$ cat config.mk
export PLATFORM = ihp-sg13g2
export DESIGN_NAME = fma_align_ctrl_flat
export DESIGN_NICKNAME = d
export VERILOG_FILES = /design/src/rtl/fma_align_ctrl_if.sv /design/src/rtl/fma_align_ctrl.sv /design/src/flat_wrapper.sv
export SDC_FILE = /design/constraint.sdc
export NUM_CORES = 1
export LEC_CHECK = 0
export BUFFER_PORTS_ARGS = -buffer_cell sg13g2_buf_2
export CAP_MARGIN = 20
export CORE_ASPECT_RATIO = 1.4
export CORE_MARGIN = 24
export CORE_UTILIZATION = 50
export CTS_CLUSTER_SIZE = 7
export DETAILED_ROUTE_END_ITERATION = 10
export GPL_TIMING_DRIVEN = 1
export PLACE_DENSITY = 0.76
export SLEW_MARGIN = 20
export SYNTH_ARGS = -nofsm -noshare
export SYNTH_HDL_FRONTEND = slang
export SYNTH_SLANG_ARGS = --single-unit
$ cat constraint.sdc
create_clock -name clk -period 1.88 [get_ports clk]
set_input_delay 0.188 -clock clk [delete_from_list [all_inputs] [get_ports clk]]
set_output_delay 0.188 -clock clk [all_outputs]
set_load 0.02 [all_outputs]
$ cat src/rtl/fma_align_ctrl_if.sv
// Operand/result handshake bundle for the FMA addend-alignment controller.
// Ready/valid on both sides: the block holds the result until out_ready.
interface fma_align_ctrl_if;
   logic        in_valid;
   logic        in_ready;
   logic [7:0]  exp_a;
   logic [7:0]  exp_b;
   logic [7:0]  exp_c;
   logic [22:0] man_c;
   logic        out_valid;
   logic        out_ready;
   logic [7:0]  shamt;
   logic        ab_req;
   logic        prod_shift;
   logic [25:0] align_m;
   logic        sticky;
   logic        busy;

   modport master (
      output in_valid, exp_a, exp_b, exp_c, man_c, out_ready,
      input  in_ready, out_valid, shamt, ab_req, prod_shift, align_m, sticky, busy
   );

   modport slave (
      input  in_valid, exp_a, exp_b, exp_c, man_c, out_ready,
      output in_ready, out_valid, shamt, ab_req, prod_shift, align_m, sticky, busy
   );
endinterface

$ cat src/rtl/fma_align_ctrl.sv
// FMA addend alignment: shamt = ea+eb-ec, then a serial right shift of the addend (one bit/cycle).
// Result visible at edge k+2+n (n <= MAX_SHIFT); one set in flight, held in DONE until out_ready.
module fma_align_ctrl #(
   parameter int MAX_SHIFT = 26
) (
   input logic          clk,
   input logic          rst,
   fma_align_ctrl_if.slave bus
);
   localparam int CW = $clog2(MAX_SHIFT + 1);
   localparam logic [7:0]    MAX_SHAMT = 8'(MAX_SHIFT);
   localparam logic [CW-1:0] MAX_CNT   = CW'(MAX_SHIFT);

   localparam logic [1:0] S_IDLE  = 2'd0;
   localparam logic [1:0] S_CALC  = 2'd1;
   localparam logic [1:0] S_SHIFT = 2'd2;
   localparam logic [1:0] S_DONE  = 2'd3;

   logic [1:0]    state_q, state_d;
   logic [7:0]    exp_a_q, exp_a_d, exp_b_q, exp_b_d, exp_c_q, exp_c_d;
   logic [22:0]   man_c_q, man_c_d;
   logic [7:0]    shamt_q, shamt_d;
   logic          ab_req_q, ab_req_d;
   logic          prod_shift_q, prod_shift_d;
   logic [25:0]   align_m_q, align_m_d;
   logic          sticky_q, sticky_d;
   logic [CW-1:0] cnt_q, cnt_d;

   logic [7:0]    calc_shamt;
   logic          calc_ab_req;
   logic [CW-1:0] calc_n;

   always_comb begin
      calc_shamt  = exp_a_q + exp_b_q - exp_c_q;
      // A large negative difference means the product is negligible next to the addend.
      calc_ab_req = !(calc_shamt[7] && (calc_shamt[6:0] <= 7'd104));
      if (calc_ab_req && !calc_shamt[7])
         calc_n = (calc_shamt >= MAX_SHAMT) ? MAX_CNT : calc_shamt[CW-1:0];
      else
         calc_n = '0;
   end

   always_comb begin
      state_d      = state_q;
      exp_a_d      = exp_a_q;
      exp_b_d      = exp_b_q;
      exp_c_d      = exp_c_q;
      man_c_d      = man_c_q;
      shamt_d      = shamt_q;
      ab_req_d     = ab_req_q;
      prod_shift_d = prod_shift_q;
      align_m_d    = align_m_q;
      sticky_d     = sticky_q;
      cnt_d        = cnt_q;
      case (state_q)
         S_IDLE: begin
            if (bus.in_valid) begin
               exp_a_d = bus.exp_a;
               exp_b_d = bus.exp_b;
               exp_c_d = bus.exp_c;
               man_c_d = bus.man_c;
               state_d = S_CALC;
            end
         end
         S_CALC: begin
            shamt_d      = calc_shamt;
            ab_req_d     = calc_ab_req;
            prod_shift_d = calc_ab_req & calc_shamt[7];
            align_m_d    = {1'b1, man_c_q, 2'b00};
            sticky_d     = 1'b0;
            cnt_d        = calc_n;
            state_d      = (calc_n == '0) ? S_DONE : S_SHIFT;
         end
         S_SHIFT: begin
            align_m_d = {1'b0, align_m_q[25:1]};
            sticky_d  = sticky_q | align_m_q[0];
            cnt_d     = cnt_q - CW'(1);
            if (cnt_q == CW'(1))
               state_d = S_DONE;
         end
         default: begin
            if (bus.out_ready)
               state_d = S_IDLE;
         end
      endcase
   end

   always_ff @(posedge clk) begin
      if (rst) begin
         state_q      <= S_IDLE;
         exp_a_q      <= '0;
         exp_b_q      <= '0;
         exp_c_q      <= '0;
         man_c_q      <= '0;
         shamt_q      <= '0;
         ab_req_q     <= 1'b0;
         prod_shift_q <= 1'b0;
         align_m_q    <= '0;
         sticky_q     <= 1'b0;
         cnt_q        <= '0;
      end else begin
         state_q      <= state_d;
         exp_a_q      <= exp_a_d;
         exp_b_q      <= exp_b_d;
         exp_c_q      <= exp_c_d;
         man_c_q      <= man_c_d;
         shamt_q      <= shamt_d;
         ab_req_q     <= ab_req_d;
         prod_shift_q <= prod_shift_d;
         align_m_q    <= align_m_d;
         sticky_q     <= sticky_d;
         cnt_q        <= cnt_d;
      end
   end

   assign bus.in_ready   = (state_q == S_IDLE);
   assign bus.out_valid  = (state_q == S_DONE);
   assign bus.busy       = (state_q != S_IDLE);
   assign bus.shamt      = shamt_q;
   assign bus.ab_req     = ab_req_q;
   assign bus.prod_shift = prod_shift_q;
   assign bus.align_m    = align_m_q;
   assign bus.sticky     = sticky_q;
endmodule

$ cat src/flat_wrapper.sv
// flat-port wrapper written by rule: the top's interface ports become plain ports
module fma_align_ctrl_flat 
#(
   parameter int MAX_SHIFT = 26
)
  (clk, rst, bus_in_valid, bus_exp_a, bus_exp_b, bus_exp_c, bus_man_c, bus_out_ready, bus_in_ready, bus_out_valid, bus_shamt, bus_ab_req, bus_prod_shift, bus_align_m, bus_sticky, bus_busy);
  fma_align_ctrl_if bus_i ();
  input logic clk;
  input logic rst;
  input wire logic [$bits(bus_i.in_valid)-1:0] bus_in_valid;
  input wire logic [$bits(bus_i.exp_a)-1:0] bus_exp_a;
  input wire logic [$bits(bus_i.exp_b)-1:0] bus_exp_b;
  input wire logic [$bits(bus_i.exp_c)-1:0] bus_exp_c;
  input wire logic [$bits(bus_i.man_c)-1:0] bus_man_c;
  input wire logic [$bits(bus_i.out_ready)-1:0] bus_out_ready;
  output wire logic [$bits(bus_i.in_ready)-1:0] bus_in_ready;
  output wire logic [$bits(bus_i.out_valid)-1:0] bus_out_valid;
  output wire logic [$bits(bus_i.shamt)-1:0] bus_shamt;
  output wire logic [$bits(bus_i.ab_req)-1:0] bus_ab_req;
  output wire logic [$bits(bus_i.prod_shift)-1:0] bus_prod_shift;
  output wire logic [$bits(bus_i.align_m)-1:0] bus_align_m;
  output wire logic [$bits(bus_i.sticky)-1:0] bus_sticky;
  output wire logic [$bits(bus_i.busy)-1:0] bus_busy;
  assign bus_i.in_valid = bus_in_valid;
  assign bus_i.exp_a = bus_exp_a;
  assign bus_i.exp_b = bus_exp_b;
  assign bus_i.exp_c = bus_exp_c;
  assign bus_i.man_c = bus_man_c;
  assign bus_i.out_ready = bus_out_ready;
  assign bus_in_ready = bus_i.in_ready;
  assign bus_out_valid = bus_i.out_valid;
  assign bus_shamt = bus_i.shamt;
  assign bus_ab_req = bus_i.ab_req;
  assign bus_prod_shift = bus_i.prod_shift;
  assign bus_align_m = bus_i.align_m;
  assign bus_sticky = bus_i.sticky;
  assign bus_busy = bus_i.busy;
  fma_align_ctrl #(.MAX_SHIFT(MAX_SHIFT)) u_core (.clk(clk), .rst(rst), .bus(bus_i));
endmodule
Yosys cells after proc, flatten, opt, wreduce, memory -nomap -nowiden
Index checks and enable logic that the tools add are counted.
- register bits after elaboration: 91
- add/sub/neg operators: 3
- magnitude comparators: 2
- equality and inequality tests: 6
- muxes and demuxes: 10
- bitwise logic cells: 2
- reductions and logical operators: 11
- operators by type and width (cell ; count):
    $pmux 26 s2 ; 1
    $mux 5 ; 2
    $pmux 5 s2 ; 1
    $add 8x8->8 ; 1
    $ge 8x5->1 const B ; 1
    $sub 8x8->8 ; 1
    $le 7x7->1 const B ; 1
    $mux 2 ; 3
    $pmux 2 s3 ; 1
    $eq 5x1->1 const B ; 1
    $logic_not 5->1 ; 1
    $sub 5x1->5 const B ; 1
    $eq 2x2->1 const B ; 2
    $reduce_bool 2->1 ; 2
    $reduce_bool 4->1 ; 1
    $reduce_and 3->1 ; 1
    $eq 2x1->1 const B ; 1
    $logic_and 1x1->1 ; 2
    $logic_not 1->1 ; 2
    $logic_not 2->1 ; 1
    $ne 2x1->1 const B ; 1
    $ne 2x2->1 const B ; 1
    $pmux 1 s2 ; 1
    $reduce_and 2->1 ; 1
    other kinds (3) ; 3

Longest topological paths before layout
Gate-level depths: netlist of run 1.
- word-level depth: 10
- mapped depth: 13

Worst setup path before layout of run 1
No wires, ideal clock.
- path type: reg-to-reg
- start: register u_core.exp_b_q[1]
- end: register u_core.cnt_q[0]
- arrival time: 1664 ps
- data required time: 1750 ps
- path slack: 86 ps
- cell stages (with the launch flop): 13
- buffers on the path: 2
- cell sequence: dfrbpq_1 > xnor2_1 > xor2_1 > o21ai_1 > buf_8 > nand4_1 > nand4_1 > buf_2 > nor4_1 > nor3_2 > xor2_1 > nand4_1 > o21ai_1
- word-level cells in the longest chain between the ends: 8
- ends and longest elaborated chain (item ; line ; source):
    start: declaration ; fma_align_ctrl.sv:20 ; logic [7:0] exp_a_q, exp_a_d, exp_b_q, exp_b_d, exp_c_q, exp_c_d;
    start signal: assignment ; fma_align_ctrl.sv:104 ; exp_b_q <= exp_b_d;
    $add 8x8->8 (*) ; fma_align_ctrl.sv:34 ; calc_shamt = exp_a_q + exp_b_q - exp_c_q;
    $sub 8x8->8 (*) ; fma_align_ctrl.sv:34 ;
    $le 7x7->1 ; fma_align_ctrl.sv:36 ; calc_ab_req = !(calc_shamt[7] && (calc_shamt[6:0] <= 7'd104));
    $logic_and 1x1->1 ; fma_align_ctrl.sv:36 ;
    $logic_not 1->1 ; fma_align_ctrl.sv:36 ;
    $logic_and 1x1->1 ; fma_align_ctrl.sv:37 ; if (calc_ab_req && !calc_shamt[7])
    $mux 5 (*) ; fma_align_ctrl.sv:37 ;
    $pmux 5 s2 (*) ; fma_align_ctrl.sv:55 ; case (state_q)
    end signal: assignment ; fma_align_ctrl.sv:112 ; cnt_q <= cnt_d;
    end: declaration ; fma_align_ctrl.sv:27 ; logic [CW-1:0] cnt_q, cnt_d;
Mark *: on every way between the ends. The rest lies on a longest branch, timed or not.
A chain may end at the register's enable or synchronous reset.

Worst setup path in the final report of run 1
- start: register u_core.exp_b_q[1]
- end: register u_core.state_q[0]
- word-level cells in the longest chain between the ends: 10
- ends and longest elaborated chain (item ; line ; source):
    $add 8x8->8 (*) ; fma_align_ctrl.sv:34 ;
    $sub 8x8->8 (*) ; fma_align_ctrl.sv:34 ;
    $le 7x7->1 ; fma_align_ctrl.sv:36 ;
    $logic_and 1x1->1 ; fma_align_ctrl.sv:36 ;
    $logic_not 1->1 ; fma_align_ctrl.sv:36 ;
    $logic_and 1x1->1 ; fma_align_ctrl.sv:37 ;
    $mux 5 (*) ; fma_align_ctrl.sv:37 ;
    $logic_not 5->1 (*) ; fma_align_ctrl.sv:72 ; state_d = (calc_n == '0) ? S_DONE : S_SHIFT;
    $mux 1 (*) ; fma_align_ctrl.sv:72 ;
    $pmux 2 s3 (*) ; fma_align_ctrl.sv:55 ;
    end signal: assignment ; fma_align_ctrl.sv:102 ; state_q <= state_d;
    end: declaration ; fma_align_ctrl.sv:19 ; logic [1:0] state_q, state_d;
Marks and branches as above.

==> impl_metrics.py, run 1 <==
metrics = {
    "status": {
        "status": "finished, violations left",
        "violations": "max-fanout violations, negative setup slack",
    },
    "power": {
        "vdd_ir_drop_max_v": 0.00792,
        "power_mw": 7.93,
        "power_density_mw_per_mm2": 678,
        "power.leakage_nw": 438,
    },
    "yosys": {
        "ys_warn_count": 1,
        "yosys.area.top_type": "dfrbpq_1",
        "syn_avg_cell_area_sq_um": 15.2,
        "netlist_area_sq_mm": 0.00914,
        "synth_cell_types": 35,
        "ys_ff_latch": 91,
        "synthCells": 601,
        "ys_seq_area_share_pct": 48.8,
        "synth_area_leaders": "dfrbpq_1 (49%), nand2_1 (11%), a21oi_1 (9.9%), a22oi_1 (3.1%), xnor2_1 (3.0%)",
        "synth.top_cell.area_share_pct": 48.8,
    },
    "cts": {
        "cts_made_buffers": 17,
        "cts_buffer_depth": 2,
        "clk_latency_ns": 0.30,
        "clk_pin_slew_worst_paths_ns": 0.03,
        "numClockSinks": 91,
        "cts_tree": "done",
        "cts_root_buf": "buf_8",
        "htreeDepth": 4,
    },
    "placed_design": {
        "place_hpwl_um": 14900,
        "portBuffers": 90,
        "gp_congestion": 0.525,
    },
    "die": {
        "core_area_sq_mm": 0.0177,
        "die_area_sq_mm": 0.0337,
        "taps": 0,
        "start_util_pct": 51.6,
        "io_pins": 91,
        "rows": 41,
        "die_w_um": 162,
        "die_h_um": 208,
    },
    "sta": {
        "slew_viol_final": 0,
        "fin_ws_ns": -0.0482,
        "min_period_ns": 1.93,
        "slew-limit-headroom_pct": 88.2,
        "hold_viol": 0,
        "tightest_slew_ns": 0.296,
        "drv_fanout": 1,
        "fin_skew_ns": 0.0136,
        "max_freq_mhz": 519,
        "setup_viol": 2,
        "rsz0062_at_grt": "yes",
        "period_share_pct": 103,
    },
    "setup_path": {
        "cp.required_ns": 2.02,
        "path_max_fanout": 5,
        "r2r-end": "u_core.state_q[0]$_SDFFE_PP0P_",
        "cp_cell_sequence": "xnor2_1, xor2_1, o21ai_1, buf_2, nand4_1, nand4_1, buf_2, or3_2, and3_2, nor2b_2, nand4_1, a221oi_1",
        "r2r_slack_ns": -0.05,
        "rr_worst_depth": 12,
        "crit_type": "reg -> reg",
        "max_stage_delay_ns": 0.20,
        "setup.worst_path.start_class": "register",
        "critPathArrivalTime_ns": 2.06,
        "cp_common_cell": "nand4_1",
        "critPathSlowestCell": "xor2_1",
        "critPathLaunch": "u_core.exp_b_q[1]$_SDFFE_PP0P_",
        "cp-endpoint": "u_core.state_q[0]$_SDFFE_PP0P_",
        "timing.rr.start": "u_core.exp_b_q[1]$_SDFFE_PP0P_",
        "crit_path_end_kind": "register",
    },
    "detailed_routing": {
        "ant_nets": 0,
        "vias": 4723,
        "detail_route.vias_per_cell": 5.54,
        "drt-total-wl_um": 18700,
        "drt_iter0_markers": 330,
        "drtPass1Iterations": 4,
        "wire_per_inst_um": 22.0,
        "drcViolationCount": 0,
    },
    "global_route": {
        "grtUsageTotal_pct": 7.64,
        "gr-total-overflow": 0,
        "grt_pass1_vias": 4676,
        "grt_first_pass_wirelength_um": 29300,
        "antenna_found_initial": 0,
        "grt_max_degree": 17,
    },
    "cells_and_area": {
        "n_antenna_cell": 0,
        "mostFrequentLayoutCells": "nand2_1 (138), buf_2 (102), a21oi_1 (100)",
        "fin_nets": 900,
        "layout_commonest_cell": "nand2_1",
        "area_growth_pct": 28.2,
        "final_core_util_pct": 66.2,
        "drive_gt1_share_pct": 16.3,
    },
    "worst_hold_path": {
        "holdCritPathClass": "in -> reg",
    },
    "job": {
        "cap_viol_max_count": 0,
    },
}
-- metal layers --
| layer | share of wire [%] | global-route usage [%] | up-vias | wire [um] |
|---|---|---|---|---|
| Metal5 | 0 | 0 | - | 0 |
| Metal3 | 40 | 10.6 | 119 | 7440 |
| Metal1 | - | - | 2533 | - |
| Metal2 | 56 | 21.1 | 2071 | 10600 |
| Metal4 | 3.8 | 0.190 | 0 | 720 |
-- what timing repair did --
action	in CTS	in global routing
setup buffers	17	15
hold buffers	0	0
setup endpoints to repair	2	13
pin swaps	13	20
resized for setup	7	13
-- synthesized netlist by cell type, drive strengths merged --
master / instances
inv: 12
a221oi: 5
tiehi: 1
or3: 2
a22oi: 26
nand2: 140
nand2b: 14
nor3: 12
nor2b: 20
dfrbpq: 91
o21ai: 23
xor2: 7
nand3: 6
and2: 10
a21oi: 101
buf: 41
or2: 5
nand4: 11
nand3b: 1
xnor2: 19
a21o: 9
and3: 3
nor2: 33
nor4: 2
and4: 1
mux2: 6
-- cells by family (layout without fill, tap and decap cells) --
group	count (synthesis)	after routing	synth area share, %
buffers and inverters	53	214	5.06
and+or+nand+nor	260	260	23.2
other	1	91	0.0794
DFF	91	91	48.8
xor gates and xnor gates	26	26	4.13
AOI/OAI and AO/OA	164	164	17.5
muxes	6	6	1.19
-- metrics by stage --
step                      setup TNS [ns]  cell area (sq um)  hold slack [ns]  cells  worst slack [ns]
final                            -0.0596              11700           0.0474    852           -0.0482
after global routing               -1.24              11700           0.0199    852            -0.186
after CTS                        -0.0313              11600           0.0410    841           -0.0213
after detailed placement          -0.101              10700            0.292    802            -0.101
after global placement                 0              10700            0.282    802            0.0654
after floorplan                        0               9790            0.259    691            0.0859
-- power by group --
| group | total (mW) | switching (mW) | internal (mW) |
|---|---|---|---|
| combinational | 2.78 | 1.61 | 1.17 |
| sequential | 3.29 | 0.170 | 3.12 |
| clock | 1.87 | 0.585 | 1.28 |
-- area by class of cell --
type / count / area (sq um)
clock buffers: 17 / 749
tie cells: 91 / 660
fillers: 908 / 5990
repair buffers: 180 / 1520
inverters: 12 / 65.3
multi-input cells: 456 / 4230
flip-flops and latches: 91 / 4470
clock inverters: 5 / 27.2
-- critical path: cells and delay by family, from the launching register on --
family,cells,cell delay (ns)
AO/OA/AOI/OAI,2,0.29
flip-flops,1,0.19
XOR/XNOR,2,0.32
buffers and inverters,2,0.23
AND/OR/NAND/NOR,6,0.74
-- flip-flops by register name (all words and copies together) (netlist names), 2 cells and up --
register / count
u_core.cnt_q: 5
u_core.bus.align_m: 26
u_core.exp_a_q: 8
u_core.exp_c_q: 8
u_core.man_c_q: 23
u_core.exp_b_q: 8
u_core.state_q: 2
u_core.bus.shamt: 8
-- how the worst min path moves through the flow --
| stage | start | to | slack [ns] | cells past startpoint |
|---|---|---|---|---|
| 2_1_floorplan | bus_out_ready | u_core.state_q[1]$_SDFFE_PP0P_ | 0.26 | 1 |
| 3_3_place_gp | u_core.bus.prod_shift$_SDFFE_PP0P_ | u_core.bus.prod_shift$_SDFFE_PP0P_ | 0.28 | 2 |
| 3_5_place_dp | u_core.man_c_q[22]$_SDFFE_PP0P_ | u_core.man_c_q[22]$_SDFFE_PP0P_ | 0.29 | 2 |
| 4_1_cts | bus_out_ready | u_core.state_q[1]$_SDFFE_PP0P_ | 0.04 | 2 |
| 5_1_grt | bus_exp_c[4] | u_core.exp_c_q[4]$_SDFFE_PP0P_ | 0.02 | 3 |
| 6_report | bus_out_ready | u_core.state_q[1]$_SDFFE_PP0P_ | 0.05 | 2 |
Note: power is estimated with default switching activity, not from simulation.
==> run 2, diff against run 1 <==
Settings changed: CTS_BUF_LIST set to sg13g2_buf_4 sg13g2_buf_8.
==> impl_metrics.py, run 2 (synthesis gave the netlist of run 1 again) <==
metrics = {
    "power": {
        "power_density_mw_per_mm2": 635,
        "vdd_ir_drop_max_v": 0.00840,
        "power_mw": 7.19,
        "power.leakage_nw": 447,
    },
    "sta": {
        "min_period_ns": 1.94,
        "max_freq_mhz": 516,
        "fin_skew_ns": 0.00466,
        "slew-limit-headroom_pct": 88.7,
        "setup_viol": 6,
        "holdWs_ns": 0.114,
        "hold_viol": 0,
        "tightest_slew_ns": 0.284,
        "period_share_pct": 103,
        "fin_ws_ns": -0.0588,
        "rsz0062_at_grt": "yes",
        "drv_fanout": 1,
        "slew_viol_final": 0,
    },
    "cells_and_area": {
        "fin_area_sq_mm": 0.0113,
        "drive_gt1_share_pct": 16.3,
        "mostFrequentLayoutCells": "nand2_1 (136), a21oi_1 (100), buf_2 (99)",
        "largest_reg_flops": 26,
        "n_antenna_cell": 0,
        "fin_nets": 897,
        "area_growth_pct": 24.1,
        "stdcell_count": 849,
        "layout_commonest_cell": "nand2_1",
    },
    "setup_path": {
        "critPathArrivalTime_ns": 2.02,
        "path_max_fanout": 5,
        "max_stage_delay_ns": 0.20,
        "crit_path_end_kind": "register",
        "crit_family": "simple AND/OR/NAND/NOR gates",
        "crit_buf_inv": 1,
        "cp_cell_sequence": "xnor2_1, xor2_1, o21ai_1, buf_1, and4_1, a221oi_1, nand4_1, and2_1, xnor2_1, nand4_1, a221oi_1",
        "cp.required_ns": 1.96,
        "critPathSlowestCell": "xor2_1",
        "crit_type": "reg -> reg",
        "setup.worst_path.start_class": "register",
    },
    "cts": {
        "htreeDepth": 4,
        "clk_latency_ns": 0.23,
        "cts_tree": "done",
        "clk_pin_slew_worst_paths_ns": 0.03,
        "cts_made_buffers": 17,
        "cts_root_buf": "buf_8",
        "numClockSinks": 91,
        "cts_buffer_depth": 2,
    },
    "detailed_routing": {
        "drcViolationCount": 0,
        "drt-total-wl_um": 18600,
        "wire_per_inst_um": 22.0,
        "detail_route.vias_per_cell": 5.56,
        "drt_iter0_markers": 346,
        "vias": 4722,
        "drtPass1Iterations": 5,
        "ant_nets": 0,
    },
    "global_route": {
        "gr-total-overflow": 0,
        "grt_max_degree": 17,
        "antenna_found_initial": 0,
        "grt_pass1_vias": 4715,
        "grtUsageTotal_pct": 7.62,
        "grt_first_pass_wirelength_um": 29300,
    },
    "placed_design": {
        "placed_cells": 802,
        "dp_slack_ns": -0.101,
        "place_hpwl_um": 14900,
        "portBuffers": 90,
        "gp_congestion": 0.525,
        "post_dp_cell_area_sq_mm": 0.0107,
    },
    "die": {
        "io_pins": 91,
        "die_h_um": 208,
        "core_area_sq_mm": 0.0177,
        "die_w_um": 162,
        "rows": 41,
        "taps": 0,
        "die_area_sq_mm": 0.0337,
        "start_util_pct": 51.6,
    },
    "job": {
        "cap_viol_max_count": 0,
    },
    "status": {
        "status": "finished, violations left",
        "violations": "max-fanout violations, negative setup slack",
    },
    "worst_hold_path": {
        "holdCritPathClass": "in -> reg",
    },
}
## run 2: cell types whose count changed in the layout (fill, tap and decap cells not counted), sizes merged
| cell | before | now |
|---|---|---|
| buf | 197 | 194 |
## run 2: worst paths after layout
check                                                   startpoint                            endpoint  slack, ns  cells after the start
worst max-delay path                u_core.exp_b_q[1]$_SDFFE_PP0P_      u_core.state_q[0]$_SDFFE_PP0P_      -0.06                     11
worst min-delay path                                 bus_out_ready      u_core.state_q[1]$_SDFFE_PP0P_       0.11                      2
worst max register to register      u_core.exp_b_q[1]$_SDFFE_PP0P_      u_core.state_q[0]$_SDFFE_PP0P_      -0.06                     11
worst min register to register  u_core.bus.prod_shift$_SDFFE_PP0P_  u_core.bus.prod_shift$_SDFFE_PP0P_       0.30                      2
## run 2: through the flow
stage          setup TNS, ns  utilization (%)
5_1_grt                -1.85             64.0
2_1_floorplan              0                -
6_report              -0.141             64.0
4_1_cts             -0.00318             63.6
3_3_place_gp               0             60.3
3_5_place_dp          -0.101             60.3
## run 2: worst register-to-register path, stage by stage, from the launching register on
cell and delay, ns:
dfrbpq_2 0.19, xnor2_1 0.11, xor2_1 0.20, o21ai_1 0.17, buf_1 0.14, and4_1 0.10
a221oi_1 0.12, nand4_1 0.13, and2_1 0.12, xnor2_1 0.13, nand4_1 0.18, a221oi_1 0.19
## run 2: layer usage
metal,routed length (um),part of all wire (%),track usage (%)
Metal4,795,4.3,0.231
Metal3,7430,40,10.4
Metal2,10400,56,21.1
Metal5,24,0.13,0
## run 2: what timing repair did
| action | 4_1_cts | 5_1_grt |
|---|---|---|
| setup buffers | 19 | 11 |
| hold buffers | 0 | 0 |
| pin swaps | 12 | 24 |
| setup endpoints to repair | 2 | 13 |
| resized for setup | 7 | 11 |
## run 2: cell type report
type	count	area [sq um]
flip-flops and latches	91	4470
fillers	955	6370
inverters	12	65.3
tie cells	91	660
multi-input cells	456	4250
repair buffers	177	1470
clock inverters	5	27.2
clock buffers	17	401
## run 2: where the power goes
part | switching, mW | internal (mW) | total (mW)
clock | 0.483 | 0.666 | 1.15
combinational | 1.62 | 1.13 | 2.76
sequential | 0.169 | 3.12 | 3.29
total | 2.27 | 4.92 | 7.19
